**src/rtl/ex_mem_latch_pkg.sv**
```systemverilog
// Shared constants for the EX/MEM pipeline register and the branch-condition evaluator.
// Flags are ordered {n,z,p,c} everywhere.
package ex_mem_latch_pkg;

    localparam int DATA_W = 16;
    localparam int CC_W   = 4;
    localparam int REG_W  = 3;

    localparam int CC_N = 3;
    localparam int CC_Z = 2;
    localparam int CC_P = 1;
    localparam int CC_C = 0;

    localparam logic [CC_W-1:0] BR_ALWAYS = 4'b1110;
    localparam logic [CC_W-1:0] BR_NEVER  = 4'b0000;

    // A branch fires when any flag selected by the mask is set.
    function automatic logic cc_hit(input logic [CC_W-1:0] mask,
                                    input logic [CC_W-1:0] flags);
        return |(mask & flags);
    endfunction

endpackage

```
**src/rtl/ex_mem_latch_cc_eval.sv**
```systemverilog
// Combinational branch-condition check: mask against flags.
// Also instantiated by the decode-stage branch predictor.
module cc_eval
    import ex_mem_latch_pkg::*;
(
    input  logic [CC_W-1:0] mask_i,
    input  logic [CC_W-1:0] flags_i,
    output logic            take_o
);

    assign take_o = cc_hit(mask_i, flags_i);

endmodule

```
**src/rtl/ex_mem_latch.sv**
```systemverilog
// EX->MEM pipeline register. Owns the committed nzpc flag register, resolves
// conditional branches against it, and squashes the wrong-path slot after a taken branch.
module ex_mem_latch #(
    parameter int DATA_W = ex_mem_latch_pkg::DATA_W,
    parameter int CC_W   = ex_mem_latch_pkg::CC_W,
    parameter int REG_W  = ex_mem_latch_pkg::REG_W
) (
    input  logic              i_clk,
    input  logic              i_rstn,
    input  logic              i_valid,
    input  logic [DATA_W-1:0] i_result,
    input  logic [CC_W-1:0]   i_ccodes,
    input  logic              i_setCc,
    input  logic              i_regWr,
    input  logic [REG_W-1:0]  i_regDst,
    input  logic              i_isBranch,
    input  logic [CC_W-1:0]   i_brCond,
    input  logic [DATA_W-1:0] i_brTarget,
    input  logic              i_stall,
    input  logic              i_flush,
    output logic              o_valid,
    output logic [DATA_W-1:0] o_result,
    output logic              o_regWr,
    output logic [REG_W-1:0]  o_regDst,
    output logic [CC_W-1:0]   o_ccodes,
    output logic              o_brTaken,
    output logic [DATA_W-1:0] o_brTarget
);

    logic              valid_q,    valid_d;
    logic [DATA_W-1:0] result_q,   result_d;
    logic              regwr_q,    regwr_d;
    logic [REG_W-1:0]  regdst_q,   regdst_d;
    logic [CC_W-1:0]   ccodes_q,   ccodes_d;
    logic              brtaken_q,  brtaken_d;
    logic [DATA_W-1:0] brtarget_q, brtarget_d;

    logic kill;
    logic live;
    logic cc_take;
    logic take;

    // Flags come straight from the committed register: a setter captured on the
    // previous edge is already visible, so no forwarding is needed.
    cc_eval u_cc_eval (
        .mask_i  (i_brCond),
        .flags_i (ccodes_q),
        .take_o  (cc_take)
    );

    assign kill = brtaken_q;
    assign live = i_valid & ~kill;
    assign take = live & i_isBranch & cc_take;

    always_comb begin
        valid_d    = valid_q;
        result_d   = result_q;
        regwr_d    = regwr_q;
        regdst_d   = regdst_q;
        ccodes_d   = ccodes_q;
        brtarget_d = brtarget_q;
        brtaken_d  = 1'b0;

        if (i_flush) begin
            valid_d = 1'b0;
            regwr_d = 1'b0;
        end else if (!i_stall) begin
            valid_d  = live;
            result_d = i_result;
            regdst_d = i_regDst;
            regwr_d  = i_regWr & live;
            if (live && i_setCc) begin
                ccodes_d = i_ccodes;
            end
            brtaken_d = take;
            if (take) begin
                brtarget_d = i_brTarget;
            end
        end
    end

    always_ff @(posedge i_clk or negedge i_rstn) begin
        if (!i_rstn) begin
            valid_q    <= 1'b0;
            result_q   <= '0;
            regwr_q    <= 1'b0;
            regdst_q   <= '0;
            ccodes_q   <= '0;
            brtaken_q  <= 1'b0;
            brtarget_q <= '0;
        end else begin
            valid_q    <= valid_d;
            result_q   <= result_d;
            regwr_q    <= regwr_d;
            regdst_q   <= regdst_d;
            ccodes_q   <= ccodes_d;
            brtaken_q  <= brtaken_d;
            brtarget_q <= brtarget_d;
        end
    end

    assign o_valid    = valid_q;
    assign o_result   = result_q;
    assign o_regWr    = regwr_q;
    assign o_regDst   = regdst_q;
    assign o_ccodes   = ccodes_q;
    assign o_brTaken  = brtaken_q;
    assign o_brTarget = brtarget_q;

endmodule

```
**config.mk**
```make
export PLATFORM = asap7
export DESIGN_NAME = ex_mem_latch
export DESIGN_NICKNAME = d
export VERILOG_FILES = /design/src/rtl/ex_mem_latch_pkg.sv /design/src/rtl/ex_mem_latch_cc_eval.sv /design/src/rtl/ex_mem_latch.sv
export SDC_FILE = /design/constraint.sdc
export NUM_CORES = 1
export LEC_CHECK = 0
export BUFFER_PORTS_ARGS = -buffer_cell BUFx2_ASAP7_75t_R
export CORE_ASPECT_RATIO = 2
export CORE_UTILIZATION = 25
export CORNER = TC
export DETAILED_ROUTE_END_ITERATION = 8
export GPL_TIMING_DRIVEN = 0
export PLACE_DENSITY = 0.5
export SKIP_CTS_REPAIR_TIMING = 1
export SLEW_MARGIN = 25
export SYNTH_ARGS = -nofsm -noshare
export SYNTH_HDL_FRONTEND = slang
export SYNTH_HIERARCHICAL = 1
export SYNTH_MINIMUM_KEEP_SIZE = 0
export SYNTH_SLANG_ARGS = --single-unit
```
**constraint.sdc**
```tcl
# times in ps, capacitances in fF
create_clock -name i_clk -period 250 [get_ports i_clk]
set_input_delay 50 -clock i_clk [delete_from_list [all_inputs] [get_ports i_clk]]
set_output_delay 50 -clock i_clk [all_outputs]
set_load 5 [all_outputs]
```
**asap7_excerpts/config.mk**
```make
# From asap7/config.mk (excerpt)
# The design's config.mk overrides what is set with ?=.
export DONT_USE_CELLS          = *x1p*_ASAP7* *xp*_ASAP7*
export DONT_USE_CELLS          += SDF* ICG*
export MIN_ROUTING_LAYER       ?= M2
export MIN_CLK_ROUTING_LAYER   ?= M4
export MAX_ROUTING_LAYER       ?= M7
```
**asap7_excerpts/tech.lef**
```lef
# From asap7/lef/asap7_tech_1x_201209.lef (excerpt)
LAYER M1
  TYPE ROUTING ;
  DIRECTION VERTICAL ;
  PITCH 0.036 ;
  WIDTH 0.018 ;
END M1
LAYER M2
  TYPE ROUTING ;
  DIRECTION HORIZONTAL ;
  WIDTH 0.018 ;
  PITCH 0.045 0.036 ;
END M2
LAYER M3
  TYPE ROUTING ;
  DIRECTION VERTICAL ;
  PITCH 0.036 ;
  WIDTH 0.018 ;
END M3
LAYER M4
  TYPE ROUTING ;
  DIRECTION HORIZONTAL ;
  PITCH 0.048 ;
  WIDTH 0.024 ;
END M4
LAYER M5
  TYPE ROUTING ;
  DIRECTION VERTICAL ;
  PITCH 0.048 ;
  WIDTH 0.024 ;
END M5
LAYER M6
  TYPE ROUTING ;
  DIRECTION HORIZONTAL ;
  PITCH 0.064 ;
  WIDTH 0.032 ;
END M6
LAYER M7
  TYPE ROUTING ;
  DIRECTION VERTICAL ;
  PITCH 0.064 ;
  WIDTH 0.032 ;
  TYPE ROUTING ;
  DIRECTION VERTICAL ;
END M7
# From asap7/lef/asap7sc7p5t_28_R_1x_220121a.lef (excerpt)
SITE asap7sc7p5t
  CLASS CORE ;
  SIZE 0.054 BY 0.270 ;
END asap7sc7p5t
```
**asap7_excerpts/setRC.tcl**
```tcl
# From asap7/setRC.tcl (excerpt)
# Resistance in kohm and capacitance in fF, per um of wire. Final timing uses extracted values instead.
set_layer_rc -layer M2 -resistance 4.62311E-02 -capacitance 1.84542E-01
set_layer_rc -layer M3 -resistance 3.63251E-02 -capacitance 1.53955E-01
set_layer_rc -layer M4 -resistance 2.03083E-02 -capacitance 1.89434E-01
set_layer_rc -layer M5 -resistance 1.93005E-02 -capacitance 1.71593E-01
set_layer_rc -layer M6 -resistance 1.18619E-02 -capacitance 1.76146E-01
set_layer_rc -layer M7 -resistance 1.25311E-02 -capacitance 1.47030E-01
set_wire_rc -signal -resistance 3.23151E-02 -capacitance 1.73323E-01
set_wire_rc -clock -resistance 5.13971E-02 -capacitance 1.44549E-01
```
**asap7_excerpts/cells.lib**
```liberty
/* Excerpt of the cell library that the flow read, with its values unchanged. It holds, for a
   selection of cell families, the type with the most instances after synthesis of run 1. Some cells
   of the worst setup path after layout of run 1 are included. Delay tables are given for some arcs
   of that path, cut to the rows and columns near its slews and loads. Of an arc's conditions, only
   those that set its delay on the path are kept. Further tables are examples, with their first few
   index points only. All files have the units and conditions of the first. Everything else is left
   out. */
/* asap7/lib/NLDM/asap7sc7p5t_AO_RVT_TT_nldm_211120.lib.gz */
library (asap7sc7p5t_AO_RVT_TT_nldm_211120) {
  delay_model : table_lookup;
  capacitive_load_unit (1,ff);
  leakage_power_unit : "1pW";
  time_unit : "1ps";
  voltage_unit : "1V";
  nom_temperature : 25;
  nom_voltage : 0.7;
  operating_conditions (PVT_0P7V_25C) {
    process : 1;
    temperature : 25;
    voltage : 0.7;
  }
  lu_table_template (delay_template_7x7_x1) {
    variable_1 : input_net_transition;
    variable_2 : total_output_net_capacitance;
  }
  cell (AO21x2_ASAP7_75t_R) {
    area : 0.10206;
    leakage_power () {
      value : 173.034;
    }
    pin (Y) {
      direction : output;
      function : "(A1 * A2) + (B)";
    }
    pin (A1) {
      direction : input;
      capacitance : 0.556339;
    }
    pin (A2) {
      direction : input;
      capacitance : 0.5718;
    }
    pin (B) {
      direction : input;
      capacitance : 0.572446;
    }
  }
  cell (AO22x2_ASAP7_75t_R) {
    area : 0.1458;
    pin (Y) {
      direction : output;
      function : "(A1 * A2) + (B1 * B2)";
      timing () {
        related_pin : "B1";
        timing_sense : positive_unate;
        timing_type : combinational;
        when : "(!A1 * A2 * B2)";
        cell_fall (delay_template_7x7_x1) {
          index_1 ("10, 20");
          index_2 ("1.44, 2.88, 5.76");
          values ( \
            "27.6212, 31.1223, 36.8891", \
            "30.5679, 34.0833, 39.8921" \
          );
        }
      }
    }
    pin (A1) {
      direction : input;
      capacitance : 0.510194;
    }
    pin (A2) {
      direction : input;
      capacitance : 0.558678;
    }
    pin (B1) {
      direction : input;
      capacitance : 0.546109;
    }
    pin (B2) {
      direction : input;
      capacitance : 0.584891;
    }
  }
}
/* asap7/lib/NLDM/asap7sc7p5t_INVBUF_RVT_TT_nldm_220122.lib.gz */
library (asap7sc7p5t_INVBUF_RVT_TT_nldm_211120) {
  lu_table_template (delay_template_7x7_x1) {
    variable_1 : input_net_transition;
    variable_2 : total_output_net_capacitance;
  }
  cell (BUFx6f_ASAP7_75t_R) {
    area : 0.1458;
    pin (Y) {
      direction : output;
      function : "A";
      timing () {
        related_pin : "A";
        timing_sense : positive_unate;
        timing_type : combinational;
        cell_rise (delay_template_7x7_x1) {
          index_1 ("20, 40, 80");
          index_2 ("2.88, 5.76");
          values ( \
            "19.7255, 22.1322", \
            "24.7103, 27.1907", \
            "31.5073, 34.1041" \
          );
        }
      }
    }
    pin (A) {
      direction : input;
      capacitance : 1.20287;
    }
  }
  cell (INVx1_ASAP7_75t_R) {
    area : 0.04374;
    leakage_power () {
      value : 51.1588;
    }
    pin (Y) {
      direction : output;
      function : "!A";
    }
    pin (A) {
      direction : input;
      capacitance : 0.619928;
    }
  }
  cell (INVx2_ASAP7_75t_R) {
    area : 0.05832;
    pin (Y) {
      direction : output;
      function : "!A";
      timing () {
        related_pin : "A";
        timing_sense : negative_unate;
        timing_type : combinational;
        cell_fall (delay_template_7x7_x1) {
          index_1 ("20, 40, 80");
          index_2 ("1.44, 2.88, 5.76");
          values ( \
            "9.59509, 12.9774, 18.1067", \
            "12.5998, 17.2747, 24.2315", \
            "16.4394, 22.9061, 32.6405" \
          );
        }
      }
    }
    pin (A) {
      direction : input;
      capacitance : 1.19281;
    }
  }
}
/* asap7/lib/NLDM/asap7sc7p5t_SEQ_RVT_TT_nldm_220123.lib */
library (asap7sc7p5t_SEQ_RVT_TT_nldm_220123) {
  power_lut_template (passive_power_template_7x1) {
    variable_1 : input_transition_time;
  }
  cell (DFFASRHQNx1_ASAP7_75t_R) {
    area : 0.37908;
    leakage_power () {
      value : 288.555;
    }
    pin (QN) {
      direction : output;
      function : "IQN";
    }
    pin (CLK) {
      direction : input;
      capacitance : 0.462899;
      internal_power () {
        when : "(!D * !RESETN * !SETN * !QN)";
        rise_power (passive_power_template_7x1) {
          index_1 ("5, 10, 20");
          values ( \
            "0.267014, 0.264108, 0.259228" \
          );
        }
      }
    }
    pin (D) {
      direction : input;
      capacitance : 0.561679;
    }
    pin (RESETN) {
      direction : input;
      capacitance : 0.73979;
    }
    pin (SETN) {
      direction : input;
      capacitance : 1.07945;
    }
    ff (IQN,IQNN) {
      clear : "!SETN";
      clocked_on : "CLK";
      next_state : "!D";
      preset : "!RESETN";
    }
  }
}
/* asap7/lib/NLDM/asap7sc7p5t_SIMPLE_RVT_TT_nldm_211120.lib.gz */
library (asap7sc7p5t_SIMPLE_RVT_TT_nldm_211120) {
  lu_table_template (delay_template_7x7_x1) {
    variable_1 : input_net_transition;
    variable_2 : total_output_net_capacitance;
  }
  power_lut_template (power_template_7x7_x1) {
    variable_1 : input_transition_time;
    variable_2 : total_output_net_capacitance;
  }
  cell (AND2x4_ASAP7_75t_R) {
    area : 0.1458;
    pin (Y) {
      direction : output;
      function : "(A * B)";
      timing () {
        related_pin : "A";
        timing_sense : positive_unate;
        timing_type : combinational;
        cell_fall (delay_template_7x7_x1) {
          index_1 ("5, 10, 20");
          index_2 ("2.88, 5.76, 11.52");
          values ( \
            "19.2919, 22.3736, 27.6542", \
            "21.0385, 24.1266, 29.4089", \
            "24.7494, 27.8549, 33.1097" \
          );
        }
      }
    }
    pin (A) {
      direction : input;
      capacitance : 1.02282;
    }
    pin (B) {
      direction : input;
      capacitance : 0.986417;
    }
  }
  cell (AND4x1_ASAP7_75t_R) {
    area : 0.10206;
    leakage_power () {
      value : 92.1278;
    }
    pin (Y) {
      direction : output;
      function : "(A * B * C * D)";
      internal_power () {
        related_pin : "D";
        rise_power (power_template_7x7_x1) {
          index_1 ("5, 10, 20");
          index_2 ("0.72, 1.44");
          values ( \
            "0.0956356, 0.0990217", \
            "0.0926141, 0.0959057", \
            "0.0885776, 0.0917221" \
          );
        }
      }
    }
    pin (A) {
      direction : input;
      capacitance : 0.59462;
    }
    pin (B) {
      direction : input;
      capacitance : 0.552521;
    }
    pin (C) {
      direction : input;
      capacitance : 0.549304;
    }
    pin (D) {
      direction : input;
      capacitance : 0.567779;
    }
  }
  cell (NAND3x2_ASAP7_75t_R) {
    area : 0.2916;
    pin (Y) {
      direction : output;
      function : "(!A) + (!B) + (!C)";
      timing () {
        related_pin : "C";
        timing_sense : negative_unate;
        timing_type : combinational;
        cell_rise (delay_template_7x7_x1) {
          index_1 ("10, 20");
          index_2 ("2.88, 5.76");
          values ( \
            "19.3712, 25.4416", \
            "22.8768, 28.9642" \
          );
        }
      }
    }
    pin (A) {
      direction : input;
      capacitance : 2.64384;
    }
    pin (B) {
      direction : input;
      capacitance : 2.58437;
    }
    pin (C) {
      direction : input;
      capacitance : 2.38467;
    }
  }
  cell (NOR2x1_ASAP7_75t_R) {
    area : 0.08748;
    leakage_power () {
      value : 82.0628;
    }
    pin (Y) {
      direction : output;
      function : "(!A * !B)";
    }
    pin (A) {
      direction : input;
      capacitance : 1.00136;
    }
    pin (B) {
      direction : input;
      capacitance : 1.01718;
    }
  }
}
```
# Yosys cells after proc, flatten, opt, wreduce, memory -nomap -nowiden
# Cells that the tools add are included.
[op_classes]
bitwise = 8
muxes = 6
n_eq_ne = 1
n_reduce_logical = 5
[op_table]
columns = ["operator", "count"]
rows = [
  ["$mux W1", 6],
  ["$reduce_and A3 Y1", 2],
  ["$and A1 B1 Y1", 4],
  ["$and A4 B4 Y4", 1],
  ["$reduce_or A4 Y1", 1],
  ["$not A1 Y1", 3],
  ["$ne A2 B1 Y1 const B", 1],
  ["$reduce_and A2 Y1", 1],
  ["$logic_and A1 B1 Y1", 1],
]
[word_totals]
reg_bits = 42
elab_cells = 27

# Logic depth before layout (Yosys ltp)
# Gate-level depths: netlist of run 1.
[depth]
ltp_word = 6
mapped_depth = 7

# Hierarchy
# Netlist of run 1, hierarchy kept.
[modules_own_cells]
columns = ["mod", "area_per_inst_um2", "cells_each", "n_inst", "seq_area_each_um2"]
rows = [
  ["ex_mem_latch", 28.110, 188, 1, 15.921],
  ["cc_eval", 0.292, 2, 1, 0.000],
]

# Worst setup path after synthesis of run 1
# OpenSTA, ideal clock, no wires.
[synth_timing]
path_type = "reg2reg"
start = "reg ccodes_q[0] (netlist: o_ccodes[0])"
end = "reg brtarget_q[5] (netlist: o_brTarget[5])"
period_less_slack_ps = 262.8
t_required_ps = 231.1
path_stages_with_launch = 8
setup_ps = 18.9
t_arrival_ps = 243.9
setup_slack_ps = -12.8
cell_sequence = "DFFASRHQNx1 INVx1 AO22x1 AO221x2 AND2x4 BUFx2 AND4x1 AO21x2"
[synth_via]
elab_chain_len = 4
[synth_rtl]
columns = ["item", "line", "text"]
rows = [
  ["start, declared", "ex_mem_latch.sv:34", "logic [CC_W-1:0] ccodes_q, ccodes_d;"],
  ["start signal, assigned", "ex_mem_latch.sv:96", "ccodes_q <= ccodes_d;"],
  ["$and A4 B4 Y4", "ex_mem_latch_pkg.sv:20", "return |(mask & flags);"],
  ["$reduce_or A4 Y1", "ex_mem_latch_pkg.sv:20", ""],
  ["named net cc_take", "ex_mem_latch.sv:40", "logic cc_take;"],
  ["$and A1 B1 Y1", "ex_mem_latch.sv:53", "assign take = live & i_isBranch & cc_take;"],
  ["$reduce_and A3 Y1 (no source line)", "n/a", ""],
  ["end signal, assigned", "ex_mem_latch.sv:98", "brtarget_q <= brtarget_d;"],
  ["end, declared", "ex_mem_latch.sv:36", "logic [DATA_W-1:0] brtarget_q, brtarget_d;"],
]
# The timed path passes the listed nets, and every way through them passes these cells.
# A chain may end at the register's enable or synchronous reset.

# Final worst setup path of run 1
[layout_timing]
start = "reg ccodes_q[2] (netlist: o_ccodes[2])"
end = "reg brtarget_q[2] (netlist: o_brTarget[2])"
# Same word-level chain as after synthesis.

# Cells and area after synthesis of run 1, for the excerpt's cell types
[synth_cell_usage]
columns = ["lib_cell", "count", "area_um2"]
rows = [
  ["INVx1", 46, 2.012],
  ["DFFASRHQNx1", 42, 15.921],
  ["AND4x1", 20, 2.041],
  ["AO21x2", 19, 1.939],
  ["NOR2x1", 19, 1.662],
  ["BUFx6f", 4, 0.583],
  ["NAND3x2", 2, 0.583],
  ["AND2x4", 2, 0.292],
  ["other types (12)", 36, 3.368],
  ["total", 190, 28.402],
]

# Worst setup path after layout of run 1, arc by arc
# Loads are pin plus wire capacitance. Wire resistance can move a delay away from a plain table lookup.
[layout_path_start]
path_type = "reg2reg"
launch_clk_at_ps = 55.5
[layout_path_arcs]
columns = ["lib_cell", "arc", "edges", "input_wire_delay_ps", "input_slew_ps", "fanout", "load_cap_fF", "cell_delay_ps", "t_out_ps"]
rows = [
  ["DFFASRHQNx1", "CLK->QN", "rise->rise", 0.0, 22.7, 1, 1.25, 60.9, 116.4],
  ["INVx2", "A->Y", "rise->fall", 0.1, 24.2, 3, 2.33, 12.3, 128.8],
  ["AO22x2", "B1->Y", "fall->fall", 0.4, 14.0, 1, 1.01, 27.7, 156.9],
  ["AO221x2", "C->Y", "fall->fall", 0.2, 10.0, 1, 1.22, 36.5, 193.6],
  ["AND2x4", "A->Y", "fall->fall", 0.1, 13.5, 3, 4.34, 23.6, 217.3],
  ["NAND3x2", "C->Y", "fall->rise", 0.6, 13.0, 4, 4.63, 24.0, 241.9],
  ["BUFx6f", "A->Y", "rise->rise", 0.5, 34.6, 5, 3.61, 23.8, 266.2],
  ["AO21x2", "A1->Y", "rise->rise", 0.6, 10.8, 1, 0.77, 19.9, 286.7],
]
[layout_capture]
t_arrival_ps = 286.8
t_required_ps = 290.0
setup_slack_ps = 3.2

==> results.py, run 1 <==
metrics = {
    "timing": {
        "hold_ws_ps": 12.0,
        "setup_violations": 0,
        "slew_headroom_pct": 40.5,
        "tns_ps": 0,
        "hold_viol": 0,
        "period_share_pct": 98.7,
        "rsz0062_at_grt": "yes",
        "min_period_ps": 247,
        "setup_slack_ps": 3.19,
        "clock.fmax_mhz": 4050,
        "skew_ps": 3.01,
        "drv_slew": 0,
        "worstMarginPinSlew_ps": 191,
    },
    "global_routing": {
        "gr-usage-all-layers_pct": 5.26,
        "grt_max_degree": 43,
        "grt_pass1_vias": 2217,
        "grt_overflow": 0,
        "grt_pass1_wl_microns": 1040,
    },
    "floorplanning": {
        "num_rows": 55,
        "dieArea_sq_um": 163,
        "dieHeight_microns": 17.1,
        "design.core.area_sq_um": 111,
        "die_x_microns": 9.54,
        "ios": 93,
        "initial_utilization_pct": 25.5,
    },
    "power_and_ir_drop": {
        "p_seq_share_pct": 39.9,
        "power_density_nw_per_um2": 13900,
        "p_switching_mw": 0.222,
        "swShare_pct": 38.4,
        "p_comb_share_pct": 42.1,
        "power.clock.fraction_pct": 18.1,
        "vdd_drop_max_uv": 2280,
        "leakagePower_nw": 27.0,
        "power.internal_mw": 0.356,
    },
    "final_layout": {
        "nFillCells": 627,
        "syn2layout_area_growth_pct": 46.1,
        "register_area_sq_um": 15.9,
        "utilization_pct": 37.2,
        "nNetsFinal": 387,
        "layout-drive-gt1-share_pct": 44.3,
        "fin_area_sq_um": 41.5,
        "antenna_cells": 0,
        "multi_input_area_sq_um": 9.30,
    },
    "critical_path": {
        "critical_path_arrival_ps": 287,
        "required_ps": 290,
        "crit_type": "reg2reg",
        "cp_max_fo": 5,
        "cp-start-kind": "flip-flop",
        "endpoint_kind": "flip-flop",
    },
    "drt": {
        "viasPerCell": 4.80,
        "wl_m4_microns": 65,
        "routedLengthm2_microns": 212,
        "wl_m3_microns": 364,
        "vias": 2139,
        "drtIter0Drc": 33,
        "antenna_left": 0,
        "wl_microns": 693,
        "wl_per_cell_microns": 1.55,
        "first_pass_iters": 2,
        "drc": 0,
    },
    "placed_design": {
        "place_ws_ps": -9.56,
        "io_buffers": 92,
        "place_congestion": 0.532,
        "dpl.hpwl_microns": 544,
        "place_area_sq_um": 40.2,
    },
    "clock_tree": {
        "clkTransAtPathRegs_ps": 23,
        "cts_tree": "built",
        "ctsLongestPathBuffers": 2,
        "htreeDepth": 2,
        "cts_sinks": 42,
        "cts_buffers": 5,
        "root_buffer": "BUFx4",
        "clkLatencyLatePin_ps": 56,
    },
    "synth": {
        "yosys_warnings": 33,
        "mappedNetlistArea_sq_um": 28.4,
        "ys_ff_latch": 42,
        "synth.avg_cell_area_sq_um": 0.149,
        "syn_inst": 190,
        "seq_area_frac_synth_pct": 56.1,
        "ys_types": 20,
    },
    "job": {
        "timing.max_cap.violations": 0,
    },
    "outcome": {
        "outcome": "finished, final reports clean",
    },
    "min_path": {
        "hold_class": "in2reg",
    },
}
[layout make-up]
cell class | instances | share of cell area, %
multi-input combinational | 91 | 22.4
clock buffer | 7 | 1.58
inverter | 46 | 4.95
timing repair buffer | 98 | 17.7
tap | 110 | 7.73
tie | 42 | 4.43
sequential | 42 | 38.4
buffer | 10 | 2.85
[power by group through the flow]
stage	Combinational (mW)	Clock, mW	Sequential, mW
finish	0.243	0.105	0.231
global route	0.255	0.115	0.233
CTS	0.243	0.109	0.231
detailed placement	0.242	0	0.236
global placement	0.242	0	0.236
floorplan	0.167	0	0.234
[per-stage QoR]
| stage | cells | power (mW) |
|---|---|---|
| detailed placement | 433 | 0.478 |
| finish | 446 | 0.579 |
| global placement | 433 | 0.478 |
| CTS | 440 | 0.584 |
| global route | 446 | 0.603 |
| floorplan | 231 | 0.401 |
[kinds of logic after synthesis]
kind of cell,after synthesis,share of synthesized area [%]
AO/OA/AOI/OAI,43,14.8
flip-flops,42,56.1
AND/OR/NAND/NOR,48,17.9
other,1,0.154
buffers and inverters,56,11.1
[cells in the final DEF, fill, tap and decap left out, types with 2 or more instances in the layout]
cell and n:
AO21x1 19, AND2x2 3, BUFx4 5, BUFx2 95, BUFx4f 3, TIEHIx1 42, AND4x1 20, INVx1 43
BUFx3 6, AO21x2 19, AND2x4 2, DFFASRHQNx1 42, NOR2x1 19, BUFx6f 6, INVx2 3, NAND3x2 2
OA21x2 2
[synth_stat cells]
cell type / n / area [sq um]
AND2x2: 3 / 0.262
AND2x4: 2 / 0.292
AND3x1: 1 / 0.0875
AND4x1: 20 / 2.04
AO21x1: 19 / 1.66
AO21x2: 19 / 1.94
AO221x2: 1 / 0.160
AO22x1: 1 / 0.131
AOI21x1: 1 / 0.117
BUFx2: 2 / 0.146
BUFx3: 2 / 0.175
BUFx4f: 2 / 0.233
BUFx6f: 4 / 0.583
DFFASRHQNx1: 42 / 15.9
INVx1: 46 / 2.01
NAND3x2: 2 / 0.583
NOR2x1: 19 / 1.66
NOR2x2: 1 / 0.146
OA21x2: 2 / 0.204
TIEHIx1: 1 / 0.0437
[registers in the layout, summed over array words and instances (netlist names)]
register,cells
o_brTaken,1
o_brTarget,16
o_ccodes,4
o_regDst,3
o_regWr,1
o_result,16
o_valid,1
[final timing paths]
kind	startpoint	to	slack (ps)	cells after the start
max in group asynchronous	i_rstn	o_result[11]	186	1
min reg2reg	o_ccodes[1]	o_ccodes[1]	61	1
min	i_result[10]	o_result[10]	12	2
max	o_ccodes[2]	o_brTarget[2]	3	7
min in group asynchronous	i_rstn	o_regWr	24	1
max reg2reg	o_ccodes[2]	o_brTarget[2]	3	7
[critical path, cell delays in order, from the launching register on]
cell         delay [ps]
DFFASRHQNx1          61
INVx2                12
AO22x2               28
AO221x2              37
AND2x4               24
NAND3x2              24
BUFx6f               24
AO21x2               20
[metal layers]
layer  part of all wire (%)  up-vias  global-route usage [%]
M1                        -      848                       -
M2                       31     1120                    8.70
M3                       53      117                    11.5
M4                      9.4       54                    2.64
M5                      7.4        0                    2.86
M6                        0        0                       0
M7                        0        -                       0
Note: power is estimated with default switching activity, not from simulation.
==> run 2: changes to the inputs <==
- BUFFER_PORTS_ARGS: -buffer_cell BUFx2_ASAP7_75t_R -> -buffer_cell BUFx4_ASAP7_75t_R
==> results.py, run 2 (synthesis gave the netlist of run 1 again) <==
metrics = {
    "outcome": {
        "outcome": "finished with violations",
        "failed_checks": "setup timing",
    },
    "final_layout": {
        "layout-drive-gt1-share_pct": 44.5,
        "syn2layout_area_growth_pct": 55.6,
        "nNetsFinal": 388,
        "layout_commonest_cell": "BUFx4",
        "final_cell_mix": "BUFx4, INVx1, DFFASRHQNx1, TIEHIx1, AND4x1",
        "instances_no_fill": 447,
        "antenna_cells": 0,
        "utilization_pct": 39.6,
    },
    "timing": {
        "clock.fmax_mhz": 3880,
        "setup_violations": 14,
        "slew_headroom_pct": 67.9,
        "setup_slack_ps": -7.76,
        "worstMarginPinSlew_ps": 103,
        "skew_ps": 2.81,
        "min_period_ps": 258,
        "rsz0062_at_grt": "yes",
        "tns_ps": -93.0,
        "period_share_pct": 103,
        "hold_ws_ps": 8.05,
        "hold_viol": 0,
        "drv_slew": 0,
    },
    "critical_path": {
        "cp_max_fo": 8,
        "crit_type": "reg2reg",
        "required_ps": 290,
        "cp-start-kind": "flip-flop",
        "critical_path_arrival_ps": 298,
        "reg2reg_depth": 7,
        "endpoint_kind": "flip-flop",
    },
    "floorplanning": {
        "die_x_microns": 9.54,
        "ios": 93,
        "dieHeight_microns": 17.1,
        "dieArea_sq_um": 163,
        "design.core.area_sq_um": 111,
        "initial_utilization_pct": 25.5,
        "num_rows": 55,
    },
    "clock_tree": {
        "cts_buffers": 5,
        "root_buffer": "BUFx4",
        "ctsLongestPathBuffers": 2,
        "clkLatencyLatePin_ps": 56,
        "htreeDepth": 2,
        "clkTransAtPathRegs_ps": 23,
        "cts_tree": "built",
        "cts_sinks": 42,
    },
    "power_and_ir_drop": {
        "swShare_pct": 36.4,
        "p_comb_share_pct": 45.1,
        "total_power_mw": 0.610,
        "vdd_drop_max_uv": 2830,
        "power.internal_mw": 0.388,
        "p_switching_mw": 0.222,
        "power.clock.fraction_pct": 17.1,
        "power_density_nw_per_um2": 13800,
        "leakagePower_nw": 32.0,
        "p_seq_share_pct": 37.9,
    },
    "drt": {
        "antenna_left": 0,
        "viasPerCell": 4.86,
        "first_pass_iters": 2,
        "routedLengthm2_microns": 209,
        "wl_per_cell_microns": 1.58,
        "drtIter0Drc": 18,
        "wl_m4_microns": 66,
        "drc": 0,
        "vias": 2172,
        "wl_m3_microns": 372,
        "wl_microns": 706,
    },
    "global_routing": {
        "grt_overflow": 0,
        "grt_max_degree": 43,
        "grt_pass1_wl_microns": 1070,
        "grt_pass1_vias": 2305,
        "gr-usage-all-layers_pct": 5.44,
    },
    "placed_design": {
        "place_congestion": 0.537,
        "io_buffers": 92,
        "placed_cells": 433,
        "dpl.hpwl_microns": 551,
    },
    "min_path": {
        "hold_class": "in2async",
    },
    "job": {
        "timing.max_cap.violations": 0,
    },
}
[run 2: cell count changes in the layout (fill, tap and decap cells not counted)]
cell / before / now
BUFx4: 5 / 97
BUFx2: 95 / 3
BUFx6f: 6 / 5
BUFx3: 6 / 9
BUFx4f: 3 / 2
[run 2: metrics by stage]
| step | setup slack, ps | area, sq um |
|---|---|---|
| after detailed placement | -14.8 | 42.9 |
| after floorplan | 0.318 | 30.3 |
| after global routing | -14.0 | 44.2 |
| final | -7.76 | 44.2 |
| after global placement | -14.5 | 42.9 |
| after CTS | -14.4 | 43.5 |
[run 2: final cells by class]
| class | instances | area [sq um] |
|---|---|---|
| Tap cell | 110 | 3.21 |
| Tie cell | 42 | 1.84 |
| Multi-Input combinational cell | 91 | 9.30 |
| Clock buffer | 7 | 0.656 |
| Fill cell | 584 | 67.3 |
| Buffer | 10 | 1.15 |
| Inverter | 46 | 2.06 |
| Sequential cell | 42 | 15.9 |
| Timing Repair Buffer | 99 | 10.1 |
[run 2: path summary, 6_finish.rpt]
| kind | from | end | slack, ps |
|---|---|---|---|
| worst min register to register | o_ccodes[1] | o_ccodes[1] | 61 |
| worst max-delay path | o_ccodes[0] | o_brTarget[10] | -8 |
| min in group i_clk | i_result[7] | o_result[7] | 20 |
| worst max register to register | o_ccodes[0] | o_brTarget[10] | -8 |
| max in group asynchronous | i_rstn | o_result[10] | 213 |
| worst min-delay path | i_rstn | o_regWr | 8 |
[run 2: power by group through the flow]
stage	clock, mW	combinational [mW]	sequential [mW]
floorplan	0	0.167	0.234
detailed placement	0	0.275	0.236
global route	0.115	0.287	0.233
CTS	0.109	0.277	0.231
global placement	0	0.275	0.236
finish	0.104	0.275	0.231
[run 2: critical path, cell delays in order (launching register included)]
cell and delay (ps):
DFFASRHQNx1 61, INVx2 13, AO22x2 28, AO221x2 37, AND2x4 24, NAND3x2 30
BUFx6f 27, AO21x2 20
[run 2: routing by layer]
metal,track usage [%],part of all wire (%),vias to the layer above
M3,11.9,53,122
M6,0,0,0
M4,2.79,9.3,54
M5,3.17,8.1,0
M2,8.66,30,1146
M7,0,0,-
M1,-,-,850
==> run 3: changes to the inputs <==
- CTS_BUF_LIST: unset -> BUFx4_ASAP7_75t_R BUFx8_ASAP7_75t_R
==> results.py, run 3 (synthesis gave the netlist of run 1 again) <==
metrics = {
    "final_layout": {
        "layout_commonest_cell": "BUFx4",
        "layout-drive-gt1-share_pct": 44.5,
        "final_cell_mix": "BUFx4, INVx1, DFFASRHQNx1, TIEHIx1, AND4x1",
        "fin_area_sq_um": 44.3,
        "syn2layout_area_growth_pct": 55.8,
        "antenna_cells": 0,
        "nNetsFinal": 388,
    },
    "drt": {
        "routedLengthm2_microns": 209,
        "vias": 2166,
        "drtIter0Drc": 17,
        "drc": 0,
        "wl_m3_microns": 371,
        "wl_microns": 705,
        "antenna_left": 0,
        "viasPerCell": 4.85,
        "wl_per_cell_microns": 1.58,
        "first_pass_iters": 2,
        "wl_m4_microns": 66,
    },
    "power_and_ir_drop": {
        "leakagePower_nw": 32.1,
        "vdd_drop_max_uv": 2930,
        "power_density_nw_per_um2": 13900,
        "total_power_mw": 0.617,
    },
    "floorplanning": {
        "num_rows": 55,
        "initial_utilization_pct": 25.5,
        "design.core.area_sq_um": 111,
        "dieHeight_microns": 17.1,
        "dieArea_sq_um": 163,
        "ios": 93,
        "die_x_microns": 9.54,
    },
    "min_path": {
        "hold_class": "in2async",
    },
    "clock_tree": {
        "ctsLongestPathBuffers": 2,
        "htreeDepth": 2,
        "clkTransAtPathRegs_ps": 23,
        "cts_buffers": 5,
        "cts_sinks": 42,
        "root_buffer": "BUFx4",
        "cts_tree": "built",
        "clkLatencyLatePin_ps": 56,
    },
    "critical_path": {
        "critical_path_arrival_ps": 298,
        "slowest_delay_ps": 61,
        "endpoint_kind": "flip-flop",
        "reg2reg_depth": 7,
        "cp-start-kind": "flip-flop",
        "slowest_stage": "DFFASRHQNx1",
        "r2r_end": "o_brTarget[10]",
        "path_delay_family": "compound AO/OA/AOI/OAI gates",
        "cp_max_fo": 8,
        "required_ps": 290,
        "crit_buf_inv": 2,
        "crit_type": "reg2reg",
        "worst_r2r_startpoint": "o_ccodes[0]",
        "r2r_slack_ps": -7,
        "path_cells": "INVx2 > AO22x2 > AO221x2 > AND2x4 > NAND3x2 > BUFx6f > AO21x2",
    },
    "job": {
        "timing.max_cap.violations": 0,
    },
    "timing": {
        "rsz0062_at_grt": "yes",
        "setup_violations": 14,
        "setup_slack_ps": -7.47,
        "hold_ws_ps": 7.99,
        "min_period_ps": 257,
        "drv_slew": 0,
        "period_share_pct": 103,
        "hold_viol": 0,
        "skew_ps": 2.69,
        "clock.fmax_mhz": 3880,
        "tns_ps": -88.9,
        "worstMarginPinSlew_ps": 103,
        "slew_headroom_pct": 68.0,
    },
    "global_routing": {
        "grt_max_degree": 43,
        "grt_pass1_vias": 2308,
        "grt_overflow": 0,
        "grt_pass1_wl_microns": 1070,
        "gr-usage-all-layers_pct": 5.44,
    },
    "placed_design": {
        "dpl.hpwl_microns": 551,
        "place_area_sq_um": 42.9,
        "place_congestion": 0.537,
        "io_buffers": 92,
    },
    "outcome": {
        "failed_checks": "setup timing",
        "outcome": "finished with violations",
    },
}
run 3: cell types whose count changed in the layout (fill, tap and decap cells not counted):
cell and delta:
BUFx4 +2, BUFx2 -2
run 3: report_power, final:
part | total, mW | internal, mW | switching [mW]
sequential | 0.231 | 0.213 | 0.0177
clock | 0.110 | 0.0504 | 0.0599
combinational | 0.275 | 0.130 | 0.145
total | 0.617 | 0.394 | 0.222
run 3: stage by stage:
step | utilization (%) | setup WS (ps) | std cells
finish | 39.7 | -7.47 | 447
global route | 39.7 | -14.0 | 447
CTS | 39.1 | -14.3 | 440
detailed placement | 38.4 | -14.8 | 433
global placement | 38.4 | -14.5 | 433
floorplan | - | 0.318 | 231
run 3: worst max path at each step:
| stage | end | depth (start not counted) | slack [ps] | startpoint |
|---|---|---|---|---|
| after floorplan | o_brTarget[10] | 7 | 0.3 | o_ccodes[2] |
| after global routing | o_brTarget[14] | 7 | -14 | o_ccodes[0] |
| after global placement | o_brTarget[11] | 7 | -15 | i_brCond[0] |
| after CTS | o_brTarget[10] | 7 | -14 | o_ccodes[0] |
| final | o_brTarget[10] | 7 | -7 | o_ccodes[0] |
| after detailed placement | o_brTarget[11] | 7 | -15 | i_brCond[0] |
run 3: cell type report:
| cell class | instances | area [sq um] |
|---|---|---|
| clock buffers | 7 | 0.714 |
| well taps | 110 | 3.21 |
| flip-flops and latches | 42 | 15.9 |
| tie cells | 42 | 1.84 |
| multi-input cells | 91 | 9.30 |
| repair buffers | 99 | 10.1 |
| plain buffers | 10 | 1.15 |
| inverters | 46 | 2.06 |
| fillers | 585 | 67.2 |
run 3: layer usage:
| metal | GRT usage, % | vias up | part of all wire (%) |
|---|---|---|---|
| M7 | 0 | - | 0 |
| M5 | 3.17 | 0 | 8.1 |
| M6 | 0 | 0 | 0 |
| M4 | 2.79 | 54 | 9.4 |
| M2 | 8.64 | 1139 | 30 |
| M1 | - | 850 | - |
| M3 | 11.9 | 123 | 53 |
